## config.mk

```make
export PLATFORM = asap7
export DESIGN_NAME = sw_debounce
export DESIGN_NICKNAME = d
export VERILOG_FILES = /design/src/rtl/sw_debounce.sv
export SDC_FILE = /design/constraint.sdc
export NUM_CORES = 1
export LEC_CHECK = 0
export BUFFER_PORTS_ARGS = -buffer_cell BUFx4_ASAP7_75t_R
export CORE_MARGIN = 1.2
export CORE_UTILIZATION = 37
export CORNER = TC
export DETAILED_ROUTE_END_ITERATION = 10
export GPL_TIMING_DRIVEN = 1
export PLACE_DENSITY = 0.54
export RECOVER_POWER = 100
export SETUP_SLACK_MARGIN = 20.0
export SLEW_MARGIN = 20
export SYNTH_ARGS = -nofsm -noshare
export SYNTH_HDL_FRONTEND = slang
export SYNTH_SLANG_ARGS = --single-unit
```

## constraint.sdc

```tcl
# times in ps, capacitances in fF
create_clock -name clk_i -period 760 [get_ports clk_i]
set_input_delay 114 -clock clk_i [delete_from_list [all_inputs] [get_ports clk_i]]
set_output_delay 114 -clock clk_i [all_outputs]
set_load 2 [all_outputs]
```

## src/rtl/sw_debounce.sv

```systemverilog
`default_nettype none
//============================================================================
// Module   : sw_debounce
// Purpose  : Synchronises and debounces WIDTH slide switches against a shared
//            slow sample tick; emits a clean switch word and a change strobe.
//            Optional per-bit rise/fall pulses when SW_EDGE_EN is defined.
// Revision : 1.0 - initial release
//============================================================================
module sw_debounce #(
    parameter int WIDTH        = 16,
    parameter int TICK_DIV     = 100000,
    parameter int STABLE_TICKS = 10,
    parameter int SYNC_STAGES  = 2
) (
    input  logic             clk_i,
    input  logic             rstn_i,
    input  logic [WIDTH-1:0] sw_raw_i,
    output logic [WIDTH-1:0] sw_o,
    output logic             changed_o,
    output logic [WIDTH-1:0] rise_o,
    output logic [WIDTH-1:0] fall_o
);

    localparam int C_CNT_W = $clog2(STABLE_TICKS + 1);
    localparam int C_PRE_W = (TICK_DIV > 1) ? $clog2(TICK_DIV) : 1;

    generate
        if (TICK_DIV < 1 || STABLE_TICKS < 1 || SYNC_STAGES < 2) begin : g_param_check
            $error("sw_debounce: illegal parameters (TICK_DIV>=1, STABLE_TICKS>=1, SYNC_STAGES>=2)");
        end
    endgenerate

    logic [SYNC_STAGES-1:0][WIDTH-1:0]   sync_q, sync_d;
    logic [C_PRE_W-1:0]                  pre_q, pre_d;
    logic [WIDTH-1:0][C_CNT_W-1:0]       cnt_q, cnt_d;
    logic [WIDTH-1:0]                    sw_q, sw_d;
    logic                                changed_q, changed_d;
    logic [WIDTH-1:0]                    sw_sync;
    logic                                tick;

    assign sw_sync = sync_q[SYNC_STAGES-1];
    assign tick    = (pre_q == C_PRE_W'(TICK_DIV - 1));

    always_comb begin
        sync_d    = {sync_q[SYNC_STAGES-2:0], sw_raw_i};
        pre_d     = tick ? '0 : pre_q + C_PRE_W'(1);
        cnt_d     = cnt_q;
        sw_d      = sw_q;
        // Agreement restarts the count, so only an uninterrupted run of
        // disagreeing ticks can ever flip an output bit.
        for (int b = 0; b < WIDTH; b++) begin
            if (sw_sync[b] == sw_q[b]) begin
                cnt_d[b] = '0;
            end else if (tick) begin
                if (cnt_q[b] == C_CNT_W'(STABLE_TICKS - 1)) begin
                    sw_d[b]  = sw_sync[b];
                    cnt_d[b] = '0;
                end else begin
                    cnt_d[b] = cnt_q[b] + C_CNT_W'(1);
                end
            end
        end
        changed_d = |(sw_d ^ sw_q);
    end

    always_ff @(posedge clk_i) begin
        if (!rstn_i) begin
            sync_q    <= '0;
            pre_q     <= '0;
            cnt_q     <= '0;
            sw_q      <= '0;
            changed_q <= 1'b0;
        end else begin
            sync_q    <= sync_d;
            pre_q     <= pre_d;
            cnt_q     <= cnt_d;
            sw_q      <= sw_d;
            changed_q <= changed_d;
        end
    end

    assign sw_o      = sw_q;
    assign changed_o = changed_q;

`ifdef SW_EDGE_EN
    logic [WIDTH-1:0] rise_q, rise_d;
    logic [WIDTH-1:0] fall_q, fall_d;

    always_comb begin
        rise_d = sw_d & ~sw_q;
        fall_d = sw_q & ~sw_d;
    end

    always_ff @(posedge clk_i) begin
        if (!rstn_i) begin
            rise_q <= '0;
            fall_q <= '0;
        end else begin
            rise_q <= rise_d;
            fall_q <= fall_d;
        end
    end

    assign rise_o = rise_q;
    assign fall_o = fall_q;
`else
    assign rise_o = '0;
    assign fall_o = '0;
`endif

endmodule
`default_nettype wire
```

==> results.md, run 1 <==
- Residual overflow from global routing: 0
- Tightest Pin Transition: 248 ps
- Standby leakage power: a little under 100 nW
- Maximum number of pins on one net before global-route repair: 65
- Routed wire length: between 1500 and 2000 um
- Maximum net fanout on the critical path: 32
- Initial Util: 0.375
- Residual DRC count: 0
- Final-layout setup total negative slack: 0 ps
- Cts bufs inserted: 17
- Max-cap check violation count: 0
- Hold WC Path Type: register to register
- Number of input and output port buffers inserted: 34
- Vias per cell: 7.20
- Setup crit start kind: register
- # Post-CTS Setup Buffers: 0
- Critical Path Max Stage Delay: about 150 ps
- Most common cell after layout, fill and taps aside: DFFHQNx1_ASAP7_75t_R
- Unrepaired setup endpoints after global routing: false
- Result of the run: finished, final reports clean
- Weighted congestion reported at the end of routability-driven placement: roughly 0.55
- Endpoints failing setup: 0
- Worst-Skew Late Latency: between 80 and 90 ps
- Most frequent cells in the layout: 130 x DFFHQNx1_ASAP7_75t_R, 99 x INVx1_ASAP7_75t_R, 71 x AND3x1_ASAP7_75t_R, 54 x AND2x2_ASAP7_75t_R, 43 x AO21x1_ASAP7_75t_R
- Hold Violations, Final: 0
- Max Clk Rate: around 2200 MHz
- Crit path required time: about 840 ps
- Async set-or-reset flop fraction in the synthesized netlist: 0
- Die outline height: between 15 and 20 um
- Synth-to-layout area growth: 11.2%
- Post-place instance area: about 97 um^2
- Crit Path Category: register to register
- Filler Cells Inserted: approximately 1200
- Post-Route Utilization: 0.417
- Pre-antenna DRT Iters: 4
- Via total after detailed routing: ~6300
- H-tree depth reported by CTS: 4
- DRT antenna net count: 0
- I/O pin total: 67
- Number of standard-cell rows in the floorplan: 58
- Post-route clock skew: roughly 5.7 ps
- First-pass GRT wire length: 2910 um
- Post-layout min period: roughly 460 ps
- Cell breakdown of the critical path: OR5x1, OR4x1, AND2x2, OA211x2
- Max-slew violations: 0
- Die area: approximately 330 um^2
- Antenna diode count: 0
- Placeable core area: approximately 250 um^2
- Gate count after technology mapping: 720
- Period utilization: 0.605
- Final Cell Area: approximately 100 um^2
- CTS sink count: 130
- Clock-pin slew on the worst setup and hold paths: about 15 ps
- Synthesized area: around 90 um^2
- Overall Global Routing Usage: 0.0684
- Number of buffers on the longest clock path: 2
- DR iter-0 viols: between 150 and 200
- Number of global-route vias before repair: 6036
- TritonCTS clock tree: built
- Data arrival time of the critical path: 537 ps
- Buf/Inv on CP: 0
- Register area share after synthesis: 0.410
- Cell family with the largest share of critical-path delay: simple AND/OR/NAND/NOR gates
- Top FF cell, synth: DFFHQNx1_ASAP7_75t_R
- Peak supply drop: between 0.002 and 0.0025 V
- Critical path's slowest cell: OR4x1_ASAP7_75t_R
- Horizontal extent of the die: 18.2 um
- Number of cells upsized or downsized after cts: 0
- Fraction of final layout cells with drive strength greater than 1: 0.281
- Number of warnings reported in the yosys synthesis log: 1
- Final layout net count: about 770
- Crit end category: register
- Post-CTS Hold Fix Bufs: 0
- Count of unique library cells instantiated by Yosys: 29
- Power Density: roughly 4800 mW/mm^2
- Relative slew margins: 0.226
- Routed len/inst: ~2.1 um
- Post-DP HPWL: between 1000 and 1500 um
- Synth Area per Inst: between 0.1 and 0.15 um^2
- Clk Tree Root Cell: BUFx4_ASAP7_75t_R
- Synthesis-stage register bit count: 130
[kinds of logic after synthesis]
family	Yosys count	share of synthesized area
buf+inv	156	0.0937
simple gates	252	0.257
other cells	1	0.000473
xor+xnor	37	0.0643
flops	130	0.410
compound gates	144	0.175
[layer usage]
layer,GRT usage,wire [um]
M7,0,0
M6,0,0
M5,0.0197,58
M4,0.0216,147
M3,0.142,924
M2,0.149,712
[cells in the mapped netlist, types with 3 or more instances]
cell / number / area share
AND2x2_ASAP7_75t_R: 54 / 0.051
AND3x1_ASAP7_75t_R: 71 / 0.067
AND4x1_ASAP7_75t_R: 11 / 0.012
AND5x1_ASAP7_75t_R: 14 / 0.018
AO21x1_ASAP7_75t_R: 43 / 0.041
AO32x1_ASAP7_75t_R: 10 / 0.013
AOI211x1_ASAP7_75t_R: 9 / 0.017
AOI21x1_ASAP7_75t_R: 6 / 0.0076
BUFx2_ASAP7_75t_R: 52 / 0.041
BUFx3_ASAP7_75t_R: 3 / 0.0028
DFFHQNx1_ASAP7_75t_R: 130 / 0.41
INVx1_ASAP7_75t_R: 99 / 0.047
NAND2x1_ASAP7_75t_R: 15 / 0.014
NOR2x1_ASAP7_75t_R: 34 / 0.032
OA211x2_ASAP7_75t_R: 31 / 0.039
OA21x2_ASAP7_75t_R: 22 / 0.024
OAI21x1_ASAP7_75t_R: 8 / 0.010
OAI22x1_ASAP7_75t_R: 15 / 0.024
OR3x1_ASAP7_75t_R: 4 / 0.0038
OR4x1_ASAP7_75t_R: 38 / 0.042
OR5x1_ASAP7_75t_R: 6 / 0.0076
XNOR2x2_ASAP7_75t_R: 18 / 0.031
XOR2x2_ASAP7_75t_R: 18 / 0.031
[where the power goes]
part / leakage [nW] / internal (W) / switching, W
Combinational: 59.1 / 0.00000614 / 0.00000791
Clock: 10.1 / 0.000179 / 0.0000890
Sequential: 28.7 / 0.000206 / 0.00000187
[registers in the layout, indices dropped and copies added (netlist names)]
signal	flops
changed_o	1
cnt_q	64
pre_q	17
sw_o	16
sw_sync	16
sync_d	16
[worst reg2reg max path, stage delays in order, from the launching register on]
cell,delay [ps]
DFFHQNx1_ASAP7_75t_R,70
OR5x1_ASAP7_75t_R,112
OR4x1_ASAP7_75t_R,150
AND2x2_ASAP7_75t_R,73
OA211x2_ASAP7_75t_R,48
[cell type report]
cell class	instances	area [um^2]	share of cell area
multi-input cells	433	45.6	0.443
tie cells	32	1.40	0.0136
clock inverters	5	0.437	0.00425
repair buffers	36	3.59	0.0348
well taps	116	3.38	0.0329
flip-flops and latches	130	37.9	0.368
clock buffers	27	6.31	0.0613
inverters	99	4.33	0.0421
[final timing paths]
kind                               endpoint  startpoint  cells after the start  slack, ps
worst max-delay path              pre_q[12]    pre_q[0]                      4        300
worst min-delay path            sw_sync[11]  sync_d[27]                      1         45
worst max register to register    pre_q[12]    pre_q[0]                      4        300
worst min register to register  sw_sync[11]  sync_d[27]                      1         45
[metrics by stage]
stage / setup WS (ps) / std cells / hold WS (ps) / total power, W
after floorplan: 461 / 751 / 48.9 / 0.000227
after CTS: 306 / 878 / 45.1 / 0.000492
after detailed placement: 309 / 846 / 49.1 / 0.000228
final: 300 / 878 / 44.6 / 0.000489
after global placement: 311 / 846 / 49.2 / 0.000228
after global routing: 289 / 878 / 47.6 / 0.000500
No activity file was read; power rests on OpenSTA's default activity.
==> inputs of run 2 (changes only) <==
PLACE_DENSITY = 0.56   (was 0.54)
clock period = 417 ps   (was 760 ps; I/O delays follow)
==> results.md, run 2 (same netlist as run 1, synthesis figures left out) <==
- Post-route clock skew: ~5.6 ps
- Vias per cell: between 7 and 8
- Weighted congestion reported at the end of routability-driven placement: 0.547
- I/O pin total: 67
- Grt M3 use: 0.141
- Initial Util: 0.375
- Relative slew margins: 0.509
- Most frequent cells in the layout: 130 x DFFHQNx1_ASAP7_75t_R, 99 x INVx1_ASAP7_75t_R, 71 x AND3x1_ASAP7_75t_R, 54 x AND2x2_ASAP7_75t_R, 43 x AO21x1_ASAP7_75t_R
- Filler Cells Inserted: 1174
- GR M4 Demand/Resource: 0.0167
- Total power of the final layout: roughly 0.00078 W
- Via total after detailed routing: roughly 6400
- Standby leakage power: around 96 nW
- Die outline height: about 18 um
- Seq pwr share: 0.488
- Power Density: about 7600 mW/mm^2
- Hold WC Path Type: input pin to register
- First-pass GRT wire length: about 2900 um
- Data arrival time of the critical path: ~420 ps
- Fraction of power spent switching nets: 0.208
- Post-DP HPWL: between 1000 and 1500 um
- Number of cells upsized or downsized after cts: 0
- Final standard cell count with taps included and fillers excluded: 885
- Crit Path Category: register to register
- Most common cell after layout, fill and taps aside: DFFHQNx1_ASAP7_75t_R
- Maximum net fanout on the critical path: 21
- P_sw: 0.000162 W
- Number of input and output port buffers inserted: 34
- Clk Tree Root Cell: BUFx4_ASAP7_75t_R
- Final-layout setup total negative slack: 0 ps
- Number of flip-flops under the largest register name: 64
- Pre-antenna DRT Iters: 4
- Number of buffers on the longest clock path: 2
- Cts bufs inserted: 17
- Combinational power share: 0.033
- Post-layout min period: 345 ps
- Global-route track usage on M2: 0.144
- DR iter-0 viols: 139
- Horizontal extent of the die: 18.2 um
- TritonCTS clock tree: built
- Worst-Skew Late Latency: 84 ps
- Most flops, register: cnt_q
- Unrepaired setup endpoints after global routing: false
- Routing layer with the top usage in global route: M2
- Routed wire length: about 1800 um
- # Post-CTS Setup Buffers: 0
- Registers with the highest flip-flop counts: cnt_q (64), pre_q (17)
- Clock network power share: 0.479
- Max Clk Rate: ~2900 MHz
- Clock-pin slew on the worst setup and hold paths: 15 ps
- Setup crit start kind: register
- Max-slew violations: 0
- CTS sink count: 130
- Maximum number of pins on one net before global-route repair: 38
- Endpoints failing setup: 0
- DP Worst Slack: approximately 94 ps
- Overall Global Routing Usage: 0.0668
- Fraction of final layout cells with drive strength greater than 1: 0.287
- Final layout net count: between 700 and 800
- H-tree depth reported by CTS: 4
- Peak supply drop: 0.00232 V
- Placeable core area: between 200 and 250 um^2
- Number of standard-cell rows in the floorplan: 58
- Residual DRC count: 0
- Internal: roughly 0.00061 W
- DRT antenna net count: 0
- Die area: 332 um^2
- Number of placed instances with taps included: approximately 850
- Crit end category: register
- Routed len/inst: between 2 and 2.5 um
- Tightest Pin Transition: about 160 ps
- Synth-to-layout area growth: 9.97%
- Fin worst setup slack: about 72 ps
- Residual overflow from global routing: 0
- Max-cap check violation count: 0
- Period utilization: 0.828
- Worst hold slack: about 4.6 ps
- Hold Violations, Final: 0
- Crit path required time: ~490 ps
- Antenna diode count: 0
- Number of global-route vias before repair: roughly 6000
- Post-CTS Hold Fix Bufs: 0
- Result of the run: finished, final reports clean
-- run 2: area by class of cell --
type                    instances  area [um^2]  area share
flip-flops and latches        130         37.9       0.372
repair buffers                 44         4.23      0.0415
well taps                     116         3.38      0.0332
clock inverters                 2        0.146     0.00143
inverters                      99         4.33      0.0425
tie cells                      32         1.40      0.0137
clock buffers                  29         4.81      0.0473
multi-input cells             433         45.6       0.448
-- run 2: worst paths after layout --
path | from | endpoint | slack, ps | depth (start not counted)
hold reg to reg | sync_d[26] | sw_sync[10] | 46 | 1
setup reg to reg | pre_q[0] | cnt_q[63] | 72 | 5
setup / recovery | pre_q[0] | cnt_q[63] | 72 | 5
hold / removal | sw_raw_i[12] | sync_d[28] | 5 | 2
-- run 2: layer usage --
layer / part of all wire / wire [um]
M2: 0.39 / 714
M3: 0.50 / 906
M5: 0.034 / 62
M7: 0 / 0
M6: 0 / 0
M4: 0.069 / 125
-- run 2: worst max-delay path, stage by stage, from the launching register on --
cell,delay [ps]
DFFHQNx1_ASAP7_75t_R,70
OR5x1_ASAP7_75t_R,58
OR4x1_ASAP7_75t_R,70
BUFx2_ASAP7_75t_R,64
OA211x2_ASAP7_75t_R,45
AO21x1_ASAP7_75t_R,22
-- run 2: metrics by stage --
step / cell area [um^2] / util
5_1_grt: 102 / 0.412
2_1_floorplan: 93.9 / -
3_5_place_dp: 97.4 / 0.394
6_report: 102 / 0.412
4_1_cts: 102 / 0.414
3_3_place_gp: 97.4 / 0.394
-- run 2: power groups by stage --
stage | Sequential (W) | Clock [W] | Combinational (W)
floorplan | 0.000389 | 0 | 0.0000249
global placement | 0.000389 | 0 | 0.0000257
detailed placement | 0.000390 | 0 | 0.0000258
CTS | 0.000379 | 0.000377 | 0.0000259
global route | 0.000378 | 0.000390 | 0.0000273
finish | 0.000379 | 0.000372 | 0.0000256
==> inputs of run 3 (changes only) <==
clock period = 290 ps   (was 417 ps; I/O delays follow)
==> results.md, run 3 (same netlist as run 1, synthesis figures left out) <==
- Result of the run: finished, final reports clean
- Worst-Skew Late Latency: between 80 and 90 ps
- Vias per cell: between 6 and 7
- Crit Reg-Reg Startpoint: pre_q[0]
- Worst flop-to-flop path endpoint: pre_q[14]
- Routed len/inst: slightly below 2 um
- Relative slew margins: 0.681
- Number of global-route vias before repair: ~6300
- Final layout net count: roughly 870
- Fraction of final layout cells with drive strength greater than 1: 0.381
- Most flops, register: cnt_q
- DR iter-0 viols: roughly 140
- Pre-antenna DRT Iters: 4
- Filler Cells Inserted: approximately 1200
- Weighted congestion reported at the end of routability-driven placement: ~0.54
- Clock-pin slew on the worst setup and hold paths: roughly 15 ps
- H-tree depth reported by CTS: 4
- Post-layout min period: around 290 ps
- Routed wire length: 1940 um
- Peak supply drop: 0.00408 V
- Maximum number of pins on one net before global-route repair: 48
- Most common cell after layout, fill and taps aside: DFFHQNx1_ASAP7_75t_R
- Residual overflow from global routing: 0
- Endpoints failing setup: 0
- TritonCTS clock tree: built
- R2R setup slack: about 2.8 ps
- First-pass GRT wire length: 3050 um
- Setup crit start kind: register
- Post-DP HPWL: between 1000 and 1500 um
- Clk Tree Root Cell: BUFx4_ASAP7_75t_R
- Hold worst-path end: sync_d[28]
- Crit path required time: 364 ps
- Residual DRC count: 0
- Number of buffers on the longest clock path: 2
- Standby leakage power: about 120 nW
- Unrepaired setup endpoints after global routing: true
- Power Density: about 12000 mW/mm^2
- Data arrival time of the critical path: ~360 ps
- Number of flip-flops under the largest register name: between 60 and 70
- Horizontal extent of the die: 18.2 um
- Number of standard-cell rows in the floorplan: between 50 and 60
- Area of the multi-input gates: roughly 47 um^2
- Crit end category: register
- Worst hold path stage count: 3
- Post-route clock skew: just over 5 ps
- Antenna diode count: 0
- Hold Violations, Final: 0
- Maximum net fanout on the critical path: 7
- Placeable core area: approximately 250 um^2
- DRT antenna net count: 0
- Worst reg-to-reg path cell count: 5
- Post-Route Utilization: 0.464
- Via total after detailed routing: around 6700
- Period utilization: 0.990
- I/O pin total: 67
- Max-cap check violation count: 0
- Hold WC Path Type: input pin to register
- Start point of the critical path: pre_q[0]
- Synth-to-layout area growth: 23.8%
- Seq. cell area: roughly 38 um^2
- Startpoint of the tightest hold check path: sw_raw_i[12]
- Die outline height: about 18 um
- Max Clk Rate: between 3000 and 4000 MHz
- Max-slew violations: 0
- Total power of the final layout: 0.00132 W
- Initial Util: 0.375
- Die area: 332 um^2
- Worst hold slack: about 5.7 ps
- Registers with the highest flip-flop counts: cnt_q (64), pre_q (17)
- CTS sink count: 130
- Overall Global Routing Usage: 0.0715
- Number of input and output port buffers inserted: 34
- Most frequent cells in the layout: 130 x DFFHQNx1_ASAP7_75t_R, 99 x INVx1_ASAP7_75t_R, 70 x AND3x1_ASAP7_75t_R, 53 x AND2x2_ASAP7_75t_R
- Crit Path Category: register to register
- Cts bufs inserted: 17
- Tightest Pin Transition: ~100 ps
-- run 3: layer usage --
| metal | GRT usage | vias to the layer above | share of wire | routed length [um] |
|---|---|---|---|---|
| M1 | - | 2699 | - | - |
| M2 | 0.156 | 3633 | 0.40 | 769 |
| M3 | 0.152 | 342 | 0.51 | 983 |
| M4 | 0.0178 | 72 | 0.066 | 129 |
| M5 | 0.0221 | 0 | 0.031 | 60 |
| M6 | 0 | 0 | 0 | 0 |
| M7 | 0 | - | 0 | 0 |
-- run 3: stage by stage --
| stage | TNS [ps] | setup WS, ps | instance area (um^2) | instances |
|---|---|---|---|---|
| floorplan | -8.00 | -2.67 | 95.7 | 751 |
| global placement | 0 | 0.497 | 102 | 889 |
| detailed placement | -9.13 | -5.44 | 102 | 889 |
| CTS | -3.32 | -2.35 | 114 | 953 |
| global route | -23.1 | -4.96 | 115 | 979 |
| finish | 0 | 2.85 | 115 | 979 |
-- run 3: worst max-delay path by stage --
stage | end | depth (start not counted)
finish | pre_q[14] | 5
global route | pre_q[14] | 5
CTS | pre_q[16] | 5
detailed placement | pre_q[16] | 5
global placement | pre_q[16] | 5
floorplan | sw_o[12] | 7
-- run 3: layout make-up --
class	instances	area share
well taps	116	0.0295
multi-input cells	433	0.414
clock buffers	25	0.0558
repair buffers	137	0.114
tie cells	32	0.0122
flip-flops and latches	130	0.331
inverters	99	0.0378
clock inverters	7	0.00623
-- run 3: what timing repair did --
| item | in CTS | in global routing |
|---|---|---|
| hold buffers | 22 | 9 |
| pin swaps | 46 | 44 |
| hold endpoints to repair | 16 | 9 |
| gates resized for setup | 31 | 14 |
| cloned | 2 | 2 |
| endpoints found under the setup margin | 79 | 82 |
| setup buffers | 8 | 15 |
-- run 3: critical path, stage by stage, from the launching register on --
cell                  delay (ps)
DFFHQNx1_ASAP7_75t_R          56
OR5x1_ASAP7_75t_R             61
OR5x1_ASAP7_75t_R             64
OR3x1_ASAP7_75t_R             45
XNOR2x2_ASAP7_75t_R           32
AND2x2_ASAP7_75t_R            19
-- run 3: where the power goes --
group          switching (W)  internal, W  leakage [nW]
Combinational      0.0000236    0.0000231          79.5
Sequential        0.00000412     0.000538          28.7
Clock               0.000242     0.000490          10.8
Total               0.000270      0.00105           119
